--- src/rtl/filter_stream_ctrl.sv ---
// Credit-based scheduler feeding a small pixel FIFO from the filtered-image loader
// and popping one pixel per active display cycle inside the image window.
module filter_stream_ctrl #(
    parameter int                    DATA_WIDTH = 8,
    parameter int                    IMG_W      = 225,
    parameter int                    IMG_H      = 225,
    parameter int                    FIFO_DEPTH = 16,
    parameter logic [DATA_WIDTH-1:0] FILL_VALUE = '0
) (
    input  logic                  clk,
    input  logic                  rst_n,
    input  logic                  i_vsync,
    input  logic                  i_de,
    output logic                  o_next,
    input  logic                  i_valid,
    input  logic [DATA_WIDTH-1:0] i_data,
    output logic [DATA_WIDTH-1:0] o_pixel,
    output logic                  o_pixel_valid,
    output logic                  o_underflow,
    output logic                  o_overflow,
    output logic                  o_frame_done,
    output logic [1:0]            o_state
);

    localparam int              AW       = $clog2(FIFO_DEPTH);
    localparam int              CW       = $clog2(FIFO_DEPTH + 1);
    localparam int              UW       = CW + 2;
    localparam logic [15:0]     TOTAL    = 16'(IMG_W * IMG_H);
    localparam logic [15:0]     LAST     = 16'(IMG_W * IMG_H - 1);
    localparam logic [CW-1:0]   FULL_CNT = CW'(FIFO_DEPTH);
    localparam logic [UW-1:0]   DEPTH_U  = UW'(FIFO_DEPTH);
    localparam logic [9:0]      W_LIM    = 10'(IMG_W);
    localparam logic [9:0]      H_LIM    = 10'(IMG_H);

    localparam logic [1:0] S_IDLE   = 2'd0;
    localparam logic [1:0] S_PRIME  = 2'd1;
    localparam logic [1:0] S_STREAM = 2'd2;
    localparam logic [1:0] S_DONE   = 2'd3;

    logic [1:0]            state_q, state_d;
    logic [CW-1:0]         fifo_cnt_q, fifo_cnt_d;
    logic [CW-1:0]         inflight_q, inflight_d;
    logic [AW-1:0]         wr_ptr_q, wr_ptr_d;
    logic [AW-1:0]         rd_ptr_q, rd_ptr_d;
    logic [15:0]           req_cnt_q, req_cnt_d;
    logic [15:0]           pop_cnt_q, pop_cnt_d;
    logic [9:0]            col_q, col_d;
    logic [9:0]            row_q, row_d;
    logic                  de_q, de_d;
    logic                  next_q, next_d;
    logic [DATA_WIDTH-1:0] pixel_q, pixel_d;
    logic                  pixel_valid_q, pixel_valid_d;
    logic                  underflow_q, underflow_d;
    logic                  overflow_q, overflow_d;
    logic                  frame_done_q, frame_done_d;

    logic [DATA_WIDTH-1:0] mem_q [FIFO_DEPTH];

    logic            fifo_empty, fifo_full;
    logic            pop_req, pop_do, accept, push_ok;
    logic [UW-1:0]   used_slots;
    logic [16:0]     req_pend;

    // A request already on o_next counts as outstanding, so credit never goes negative.
    assign used_slots = UW'(fifo_cnt_q) + UW'(inflight_q) + UW'(next_q);
    assign req_pend   = {1'b0, req_cnt_q} + {16'd0, next_q};
    assign fifo_empty = (fifo_cnt_q == '0);
    assign fifo_full  = (fifo_cnt_q == FULL_CNT);
    assign pop_req    = i_vsync && i_de && (col_q < W_LIM) && (row_q < H_LIM) && (state_q == S_STREAM);
    assign pop_do     = pop_req && !fifo_empty;
    assign accept     = i_valid && i_vsync && (state_q != S_IDLE);
    assign push_ok    = accept && (!fifo_full || pop_do);

    always_comb begin
        state_d       = state_q;
        fifo_cnt_d    = fifo_cnt_q;
        inflight_d    = inflight_q;
        wr_ptr_d      = wr_ptr_q;
        rd_ptr_d      = rd_ptr_q;
        req_cnt_d     = req_cnt_q + {15'd0, next_q};
        pop_cnt_d     = pop_cnt_q + {15'd0, pop_req};
        col_d         = col_q;
        row_d         = row_q;
        de_d          = i_de;
        pixel_d       = pop_do ? mem_q[rd_ptr_q] : FILL_VALUE;
        pixel_valid_d = i_de;
        underflow_d   = underflow_q | (pop_req && fifo_empty);
        overflow_d    = overflow_q | (accept && fifo_full && !pop_do);
        frame_done_d  = pop_req && (pop_cnt_q == LAST);
        next_d        = i_vsync && ((state_q == S_PRIME) || (state_q == S_STREAM))
                        && (used_slots < DEPTH_U) && (req_pend < {1'b0, TOTAL});

        if (push_ok) wr_ptr_d = wr_ptr_q + AW'(1);
        if (pop_do)  rd_ptr_d = rd_ptr_q + AW'(1);
        case ({push_ok, pop_do})
            2'b10:   fifo_cnt_d = fifo_cnt_q + CW'(1);
            2'b01:   fifo_cnt_d = fifo_cnt_q - CW'(1);
            default: fifo_cnt_d = fifo_cnt_q;
        endcase

        case ({next_q, accept})
            2'b10:   inflight_d = inflight_q + CW'(1);
            2'b01:   inflight_d = (inflight_q == '0) ? '0 : inflight_q - CW'(1);
            default: inflight_d = inflight_q;
        endcase

        if (i_de) begin
            col_d = col_q + 10'd1;
        end else if (de_q) begin
            col_d = '0;
            row_d = row_q + 10'd1;
        end

        case (state_q)
            S_IDLE:   state_d = S_PRIME;
            S_PRIME:  if (fifo_full || ((req_cnt_q == TOTAL) && (inflight_q == '0))) state_d = S_STREAM;
            S_STREAM: if (frame_done_d) state_d = S_DONE;
            default:  state_d = state_q;
        endcase

        // Vertical sync aborts whatever the frame was doing and flushes everything.
        if (!i_vsync) begin
            state_d      = S_IDLE;
            fifo_cnt_d   = '0;
            inflight_d   = '0;
            wr_ptr_d     = '0;
            rd_ptr_d     = '0;
            req_cnt_d    = '0;
            pop_cnt_d    = '0;
            col_d        = '0;
            row_d        = '0;
            underflow_d  = 1'b0;
            overflow_d   = 1'b0;
            frame_done_d = 1'b0;
            next_d       = 1'b0;
        end
    end

    always_ff @(posedge clk) begin
        if (push_ok) mem_q[wr_ptr_q] <= i_data;
    end

    always_ff @(posedge clk or negedge rst_n) begin
        if (!rst_n) begin
            state_q       <= S_IDLE;
            fifo_cnt_q    <= '0;
            inflight_q    <= '0;
            wr_ptr_q      <= '0;
            rd_ptr_q      <= '0;
            req_cnt_q     <= '0;
            pop_cnt_q     <= '0;
            col_q         <= '0;
            row_q         <= '0;
            de_q          <= 1'b0;
            next_q        <= 1'b0;
            pixel_q       <= FILL_VALUE;
            pixel_valid_q <= 1'b0;
            underflow_q   <= 1'b0;
            overflow_q    <= 1'b0;
            frame_done_q  <= 1'b0;
        end else begin
            state_q       <= state_d;
            fifo_cnt_q    <= fifo_cnt_d;
            inflight_q    <= inflight_d;
            wr_ptr_q      <= wr_ptr_d;
            rd_ptr_q      <= rd_ptr_d;
            req_cnt_q     <= req_cnt_d;
            pop_cnt_q     <= pop_cnt_d;
            col_q         <= col_d;
            row_q         <= row_d;
            de_q          <= de_d;
            next_q        <= next_d;
            pixel_q       <= pixel_d;
            pixel_valid_q <= pixel_valid_d;
            underflow_q   <= underflow_d;
            overflow_q    <= overflow_d;
            frame_done_q  <= frame_done_d;
        end
    end

    assign o_next        = next_q;
    assign o_pixel       = pixel_q;
    assign o_pixel_valid = pixel_valid_q;
    assign o_underflow   = underflow_q;
    assign o_overflow    = overflow_q;
    assign o_frame_done  = frame_done_q;
    assign o_state       = state_q;

endmodule

--- config.mk ---
export PLATFORM = ihp-sg13g2
export DESIGN_NAME = filter_stream_ctrl
export DESIGN_NICKNAME = d
export VERILOG_FILES = /design/src/rtl/filter_stream_ctrl.sv
export SDC_FILE = /design/constraint.sdc
export NUM_CORES = 1
export LEC_CHECK = 0
export BUFFER_PORTS_ARGS = -buffer_cell sg13g2_buf_2
export CAP_MARGIN = 20
export CELL_PAD_IN_SITES_DETAIL_PLACEMENT = 2
export CELL_PAD_IN_SITES_GLOBAL_PLACEMENT = 2
export CORE_ASPECT_RATIO = 0.5
export CORE_MARGIN = 20
export CORE_UTILIZATION = 50
export CTS_BUF_LIST = sg13g2_buf_8
export DETAILED_ROUTE_END_ITERATION = 6
export GPL_TIMING_DRIVEN = 1
export PLACE_DENSITY_LB_ADDON = 0.1
export SLEW_MARGIN = 40
export SYNTH_ARGS = -nofsm -noshare
export SYNTH_HDL_FRONTEND = slang
export SYNTH_SLANG_ARGS = --single-unit
--- constraint.sdc ---
create_clock -name clk -period 2.35 [get_ports clk]
set_input_delay 0.1175 -clock clk [delete_from_list [all_inputs] [get_ports clk]]
set_output_delay 0.1175 -clock clk [all_outputs]
set_load 0.1 [all_outputs]
==> flow_metrics.env, run 1 <==
export IMPL_grt_max_degree=9
export IMPL_drc=0
export IMPL_wl_mm=34.4
export IMPL_drt_iter0_markers=192
export IMPL_cts_buffer_depth=3
export IMPL_leakage_uw=1.06
export IMPL_io_buffers=27
export IMPL_fin_nets=1039
export IMPL_crit_required_ns=2.50
export IMPL_post_drt_wl_per_cell_um=33.5
export IMPL_synthCells=841
export IMPL_r2r_cells=7
export IMPL_cp_endpoint="mem_q[10][1]"
export IMPL_numCtsBuffers=32
export IMPL_setup_tns_ns=0
export IMPL_path_clk_slew_ns=0.03
export IMPL_htree_levels=2
export IMPL_firstDrtPassIters=4
export IMPL_hold_depth=2
export IMPL_start_kind="flop"
export IMPL_path_class="reg2reg"
export IMPL_vias=6444
export IMPL_fp_dieArea_um2=55600
export IMPL_ir_drop_uv=4040
export IMPL_cp_arrival_ns=2.30
export IMPL_crit_path_start="o_state[1]"
export IMPL_gr_total_overflow=0
export IMPL_synth_seq_cells=213
export IMPL_pin_count=28
export IMPL_rsz0062_at_grt="no"
export IMPL_start_util=0.519
export IMPL_run_status="finished clean"
export IMPL_fanout_violations=0
export IMPL_hpwl_mm=25.4
export IMPL_max_slew_margin=0.765
export IMPL_hold_viol=0
export IMPL_cts_setup_buffers=0
export IMPL_vias_per_cell=6.28
export IMPL_taps=0
export IMPL_final_setup_viol_count=0
export IMPL_chipHeight_um=177
export IMPL_timing_final_crit_share=0.916
export IMPL_crit_path_end_kind="flop"
export IMPL_grt_use_total=0.0812
export IMPL_die_w_um=314
export IMPL_core_area_um2=36200
export IMPL_min_period_ns=2.15
export IMPL_worst_r2r_startpoint="o_state[1]"
export IMPL_antennaDiodeCount=0
export IMPL_fmax_mhz=465
export IMPL_cts_root_buf="buf_8"
export IMPL_grt_pass1_vias=7381
export IMPL_cap_violations=0
export IMPL_tightest_slew_ns=0.590
export IMPL_synthFlopType="dfrbpq_1"
export IMPL_final_antenna_net_count=0
export IMPL_antenna_found_initial=0
export IMPL_rows=35
export IMPL_clk_latency_ns=0.27
export IMPL_drv_slew=0
export IMPL_hp_class="in2reg"
export IMPL_worst_slack_ns=0.198
export IMPL_drive_gt1_frac=0.0819
export IMPL_r2r_slack_ns=0.20
export IMPL_syn_area_per_cell_um2=22.3
export IMPL_clkSinkCount=213
export IMPL_cp_max_fo=8
export IMPL_grt_pass1_wl_mm=53.9
export IMPL_cts_tree="done"
export IMPL_area_delta_synth_final_pct=9.68
export IMPL_power_density_nw_per_um2=359
export IMPL_pre_cts_ws_ns=0.198
export IMPL_num_fill_cells=2021
export IMPL_synth_area_um2=18800
export IMPL_fin_skew_ns=0.00940
export IMPL_r2r_end="mem_q[10][1]"
export IMPL_yosysWarnings=1
export IMPL_hold_buffers=0
export IMPL_ys_seq_area_frac=0.556
export IMPL_ys_types=35
export IMPL_cts_resized=0
export IMPL_place_congestion=0.456
-- worst min path at each step --
stage / startpoint / end / slack [ns]
after floorplan: i_de / o_pixel_valid / 0.15
after global placement: o_underflow / o_underflow / 0.28
after detailed placement: o_underflow / o_underflow / 0.28
after CTS: i_data[4] / mem_q[5][4] / 0.03
after global routing: i_data[4] / mem_q[5][4] / 0.02
final: i_data[4] / mem_q[5][4] / 0.04
-- sequential cells by signal, summed over array words and instances (netlist names) --
name and count:
req_cnt_q 16, mem_q 128, o_pixel 8, o_frame_done 1
o_pixel_valid 1, o_state 2, pop_cnt_q 16, o_next 1
row_q 10, o_underflow 1, o_overflow 1, fifo_cnt_q 5
rd_ptr_q 4, wr_ptr_q 4, inflight_q 5, col_q 10
-- power by group --
group	internal, uW	switching, uW
sequential	5020	48.8
combinational	152	199
clock	1070	914
total	6240	1160
-- area by class of cell --
class,count,area (um^2),share of cell area
sequential,213,10400,0.507
tie,128,929,0.0451
clock buffer,34,802,0.0389
multi-input combinational,535,7530,0.366
timing repair buffer,106,847,0.0411
inverter,10,54.4,0.00264
-- Yosys cell counts, types with 12 or more instances --
master | instances | share of area
a21oi_1 | 20 | 0.0097
o21ai_1 | 12 | 0.0058
buf_1 | 52 | 0.020
nor2_1 | 83 | 0.032
and2_1 | 23 | 0.011
dfrbpq_1 | 213 | 0.56
mux4_1 | 38 | 0.077
nand2_1 | 29 | 0.011
xnor2_1 | 24 | 0.019
nand3_1 | 36 | 0.017
buf_2 | 16 | 0.0077
xor2_1 | 33 | 0.026
nand4_1 | 16 | 0.0093
mux2_1 | 133 | 0.13
-- cell families after synthesis --
family                    share of synthesized area
other                                      0.000386
AOI/OAI and AO/OA                            0.0261
DFF                                           0.556
and+or+nand+nor                               0.125
buffers and inverters                        0.0430
xor gates and xnor gates                     0.0441
muxes                                         0.206
-- stage by stage --
step / cells / util / power [uW] / instance area, um^2 / hold WS (ns)
2_1_floorplan: 968 / - / 5360 / 19700 / 0.150
6_report: 1026 / 0.569 / 7410 / 20600 / 0.0432
4_1_cts: 1026 / 0.569 / 7440 / 20600 / 0.0291
3_5_place_dp: 992 / 0.547 / 5470 / 19800 / 0.284
5_1_grt: 1026 / 0.569 / 7600 / 20600 / 0.0217
3_3_place_gp: 992 / 0.547 / 5460 / 19800 / 0.279
-- critical path, cell delays in order (launching register included) --
cell,delay (ns)
dfrbpq_1,0.23
nor2b_2,0.14
nand4_1,0.29
or3_1,0.26
a21oi_2,0.23
buf_1,0.23
nand3_1,0.43
mux2_1,0.22
-- layer usage --
layer	wire [um]	global-route usage
Metal3	15800	0.138
Metal5	6	0
Metal4	150	0
Metal2	18400	0.193
-- placed cells by master (no fill, tap or decap), types with 11 or more instances in the layout --
cell,Yosys,routed
a21oi_1,20,20
xnor2_1,24,24
xor2_1,33,33
o21ai_1,12,12
buf_8,3,34
dfrbpq_1,213,213
nand3_1,36,36
nand2_1,29,29
buf_2,16,39
mux4_1,38,38
and2_1,23,23
buf_1,52,66
mux2_1,133,133
nand4_1,16,16
tiehi,1,128
nor2_1,83,83
nand2b_1,11,11
No activity file was read; power rests on OpenSTA's default activity.
==> run 2, diff against run 1 <==
--- a/config.mk
+++ b/config.mk
@@ -7,11 +7,11 @@
 export LEC_CHECK = 0
 export BUFFER_PORTS_ARGS = -buffer_cell sg13g2_buf_2
 export CAP_MARGIN = 20
-export CELL_PAD_IN_SITES_DETAIL_PLACEMENT = 2
-export CELL_PAD_IN_SITES_GLOBAL_PLACEMENT = 2
+export CELL_PAD_IN_SITES_DETAIL_PLACEMENT = 1
+export CELL_PAD_IN_SITES_GLOBAL_PLACEMENT = 1
 export CORE_ASPECT_RATIO = 0.5
 export CORE_MARGIN = 20
-export CORE_UTILIZATION = 50
+export CORE_UTILIZATION = 58
 export CTS_BUF_LIST = sg13g2_buf_8
 export DETAILED_ROUTE_END_ITERATION = 6
 export GPL_TIMING_DRIVEN = 1
==> flow_metrics.env, run 2 (same netlist as run 1, synthesis figures left out) <==
export IMPL_clk_latency_ns=0.26
export IMPL_core_area_um2=30700
export IMPL_biggestRegsByFlops="mem_q (128), pop_cnt_q (16), req_cnt_q (16)"
export IMPL_cts_tree="done"
export IMPL_start_util=0.612
export IMPL_hold_end="o_overflow"
export IMPL_leakage_uw=0.653
export IMPL_grt_pass1_wl_mm=51.6
export IMPL_finalPower_uw=7350
export IMPL_post_drt_wl_per_cell_um=32.2
export IMPL_htree_levels=2
export IMPL_timing_final_crit_share=0.902
export IMPL_largest_register_ffs=128
export IMPL_hold_viol=0
export IMPL_drc=0
export IMPL_fp_dieArea_um2=49300
export IMPL_hp_start="i_vsync"
export IMPL_fin_skew_ns=0.0112
export IMPL_cp_max_fo=8
export IMPL_pin_count=28
export IMPL_drv_slew=0
export IMPL_top_register="mem_q"
export IMPL_start_kind="flop"
export IMPL_fmax_mhz=472
export IMPL_ir_drop_uv=3920
export IMPL_final_setup_viol_count=0
export IMPL_run_status="finished clean"
export IMPL_grt_pass1_vias=7222
export IMPL_wl_mm=32.9
export IMPL_gr_total_overflow=0
export IMPL_final_cells=1024
export IMPL_worst_r2r_startpoint="o_state[1]"
export IMPL_path_clk_slew_ns=0.03
export IMPL_cp_arrival_ns=2.26
export IMPL_chipHeight_um=167
export IMPL_crit_path_end_kind="flop"
export IMPL_cts_root_buf="buf_8"
export IMPL_whs_ns=0.0553
export IMPL_drive_gt1_frac=0.0732
export IMPL_cap_violations=0
export IMPL_setup_tns_ns=0
export IMPL_die_w_um=294
export IMPL_cts_setup_buffers=0
export IMPL_max_slew_margin=0.705
export IMPL_numCtsBuffers=32
export IMPL_final_antenna_net_count=0
export IMPL_drt_iter0_markers=308
export IMPL_power_density_nw_per_um2=358
export IMPL_dp_cells=990
export IMPL_fanout_violations=0
export IMPL_vias_per_cell=6.43
export IMPL_hold_buffers=0
export IMPL_mostFrequentLayoutCells="dfrbpq_1, mux2_1, tiehi"
export IMPL_rsz0062_at_grt="no"
export IMPL_area_delta_synth_final_pct=9.49
export IMPL_firstDrtPassIters=4
export IMPL_cts_buffer_depth=3
export IMPL_grt_use_total=0.0873
export IMPL_hp_class="in2reg"
export IMPL_tightest_slew_ns=0.740
export IMPL_r2r_slack_ns=0.23
export IMPL_place_congestion=0.456
export IMPL_hold_depth=3
export IMPL_fin_nets=1037
export IMPL_min_period_ns=2.12
export IMPL_antenna_found_initial=0
export IMPL_io_buffers=27
export IMPL_grt_max_degree=9
export IMPL_path_class="reg2reg"
export IMPL_taps=0
export IMPL_antennaDiodeCount=0
export IMPL_vias=6587
export IMPL_r2r_cells=7
export IMPL_rows=32
export IMPL_crit_required_ns=2.49
export IMPL_cts_resized=0
export IMPL_utilization=0.670
export IMPL_hpwl_mm=24.3
export IMPL_r2r_end="mem_q[1][7]"
export IMPL_clkSinkCount=213
export IMPL_layout_commonest_cell="dfrbpq_1"
==> run 2: how the worst max path moves through the flow <==
stage / startpoint / end / slack [ns]
finish: o_state[1] / mem_q[1][7] / 0.23
global route: o_state[1] / mem_q[5][2] / 0.09
CTS: o_state[1] / mem_q[1][3] / 0.23
detailed placement: o_state[1] / mem_q[5][2] / 0.24
global placement: o_state[1] / mem_q[1][7] / 0.35
floorplan: o_state[1] / mem_q[6][0] / 0.54
==> run 2: where the power goes <==
part / internal [uW] / switching (uW) / total, uW
registers: 5030 / 46.2 / 5070
logic: 151 / 192 / 343
clock network: 1070 / 872 / 1940
total: 6240 / 1110 / 7350
==> run 2: layout make-up <==
type / count / area [um^2]
multi-input combinational: 535 / 7530
fill: 1726 / 10100
tie: 128 / 929
clock buffer: 34 / 802
sequential: 213 / 10400
inverter: 10 / 54.4
timing repair buffer: 104 / 811
==> run 2: through the flow <==
step           instance area, um^2  worst slack (ns)
2_1_floorplan                19700             0.537
3_3_place_gp                 19800             0.347
3_5_place_dp                 19800             0.244
4_1_cts                      20600             0.231
5_1_grt                      20600            0.0918
6_report                     20600             0.230
==> run 2: metal layers <==
metal	vias to the layer above	track usage	wire, um
Metal5	-	0	0
Metal4	0	0.00183	731
Metal3	98	0.141	14500
Metal2	3096	0.214	17700
Metal1	3393	-	-
==> run 2: worst max-delay path, stage by stage (launching register included) <==
cell and delay, ns:
dfrbpq_1 0.22, nor2b_2 0.14, nand4_1 0.29, or3_1 0.27, a21oi_2 0.14, buf_1 0.19, nand3_1 0.50, mux2_1 0.24
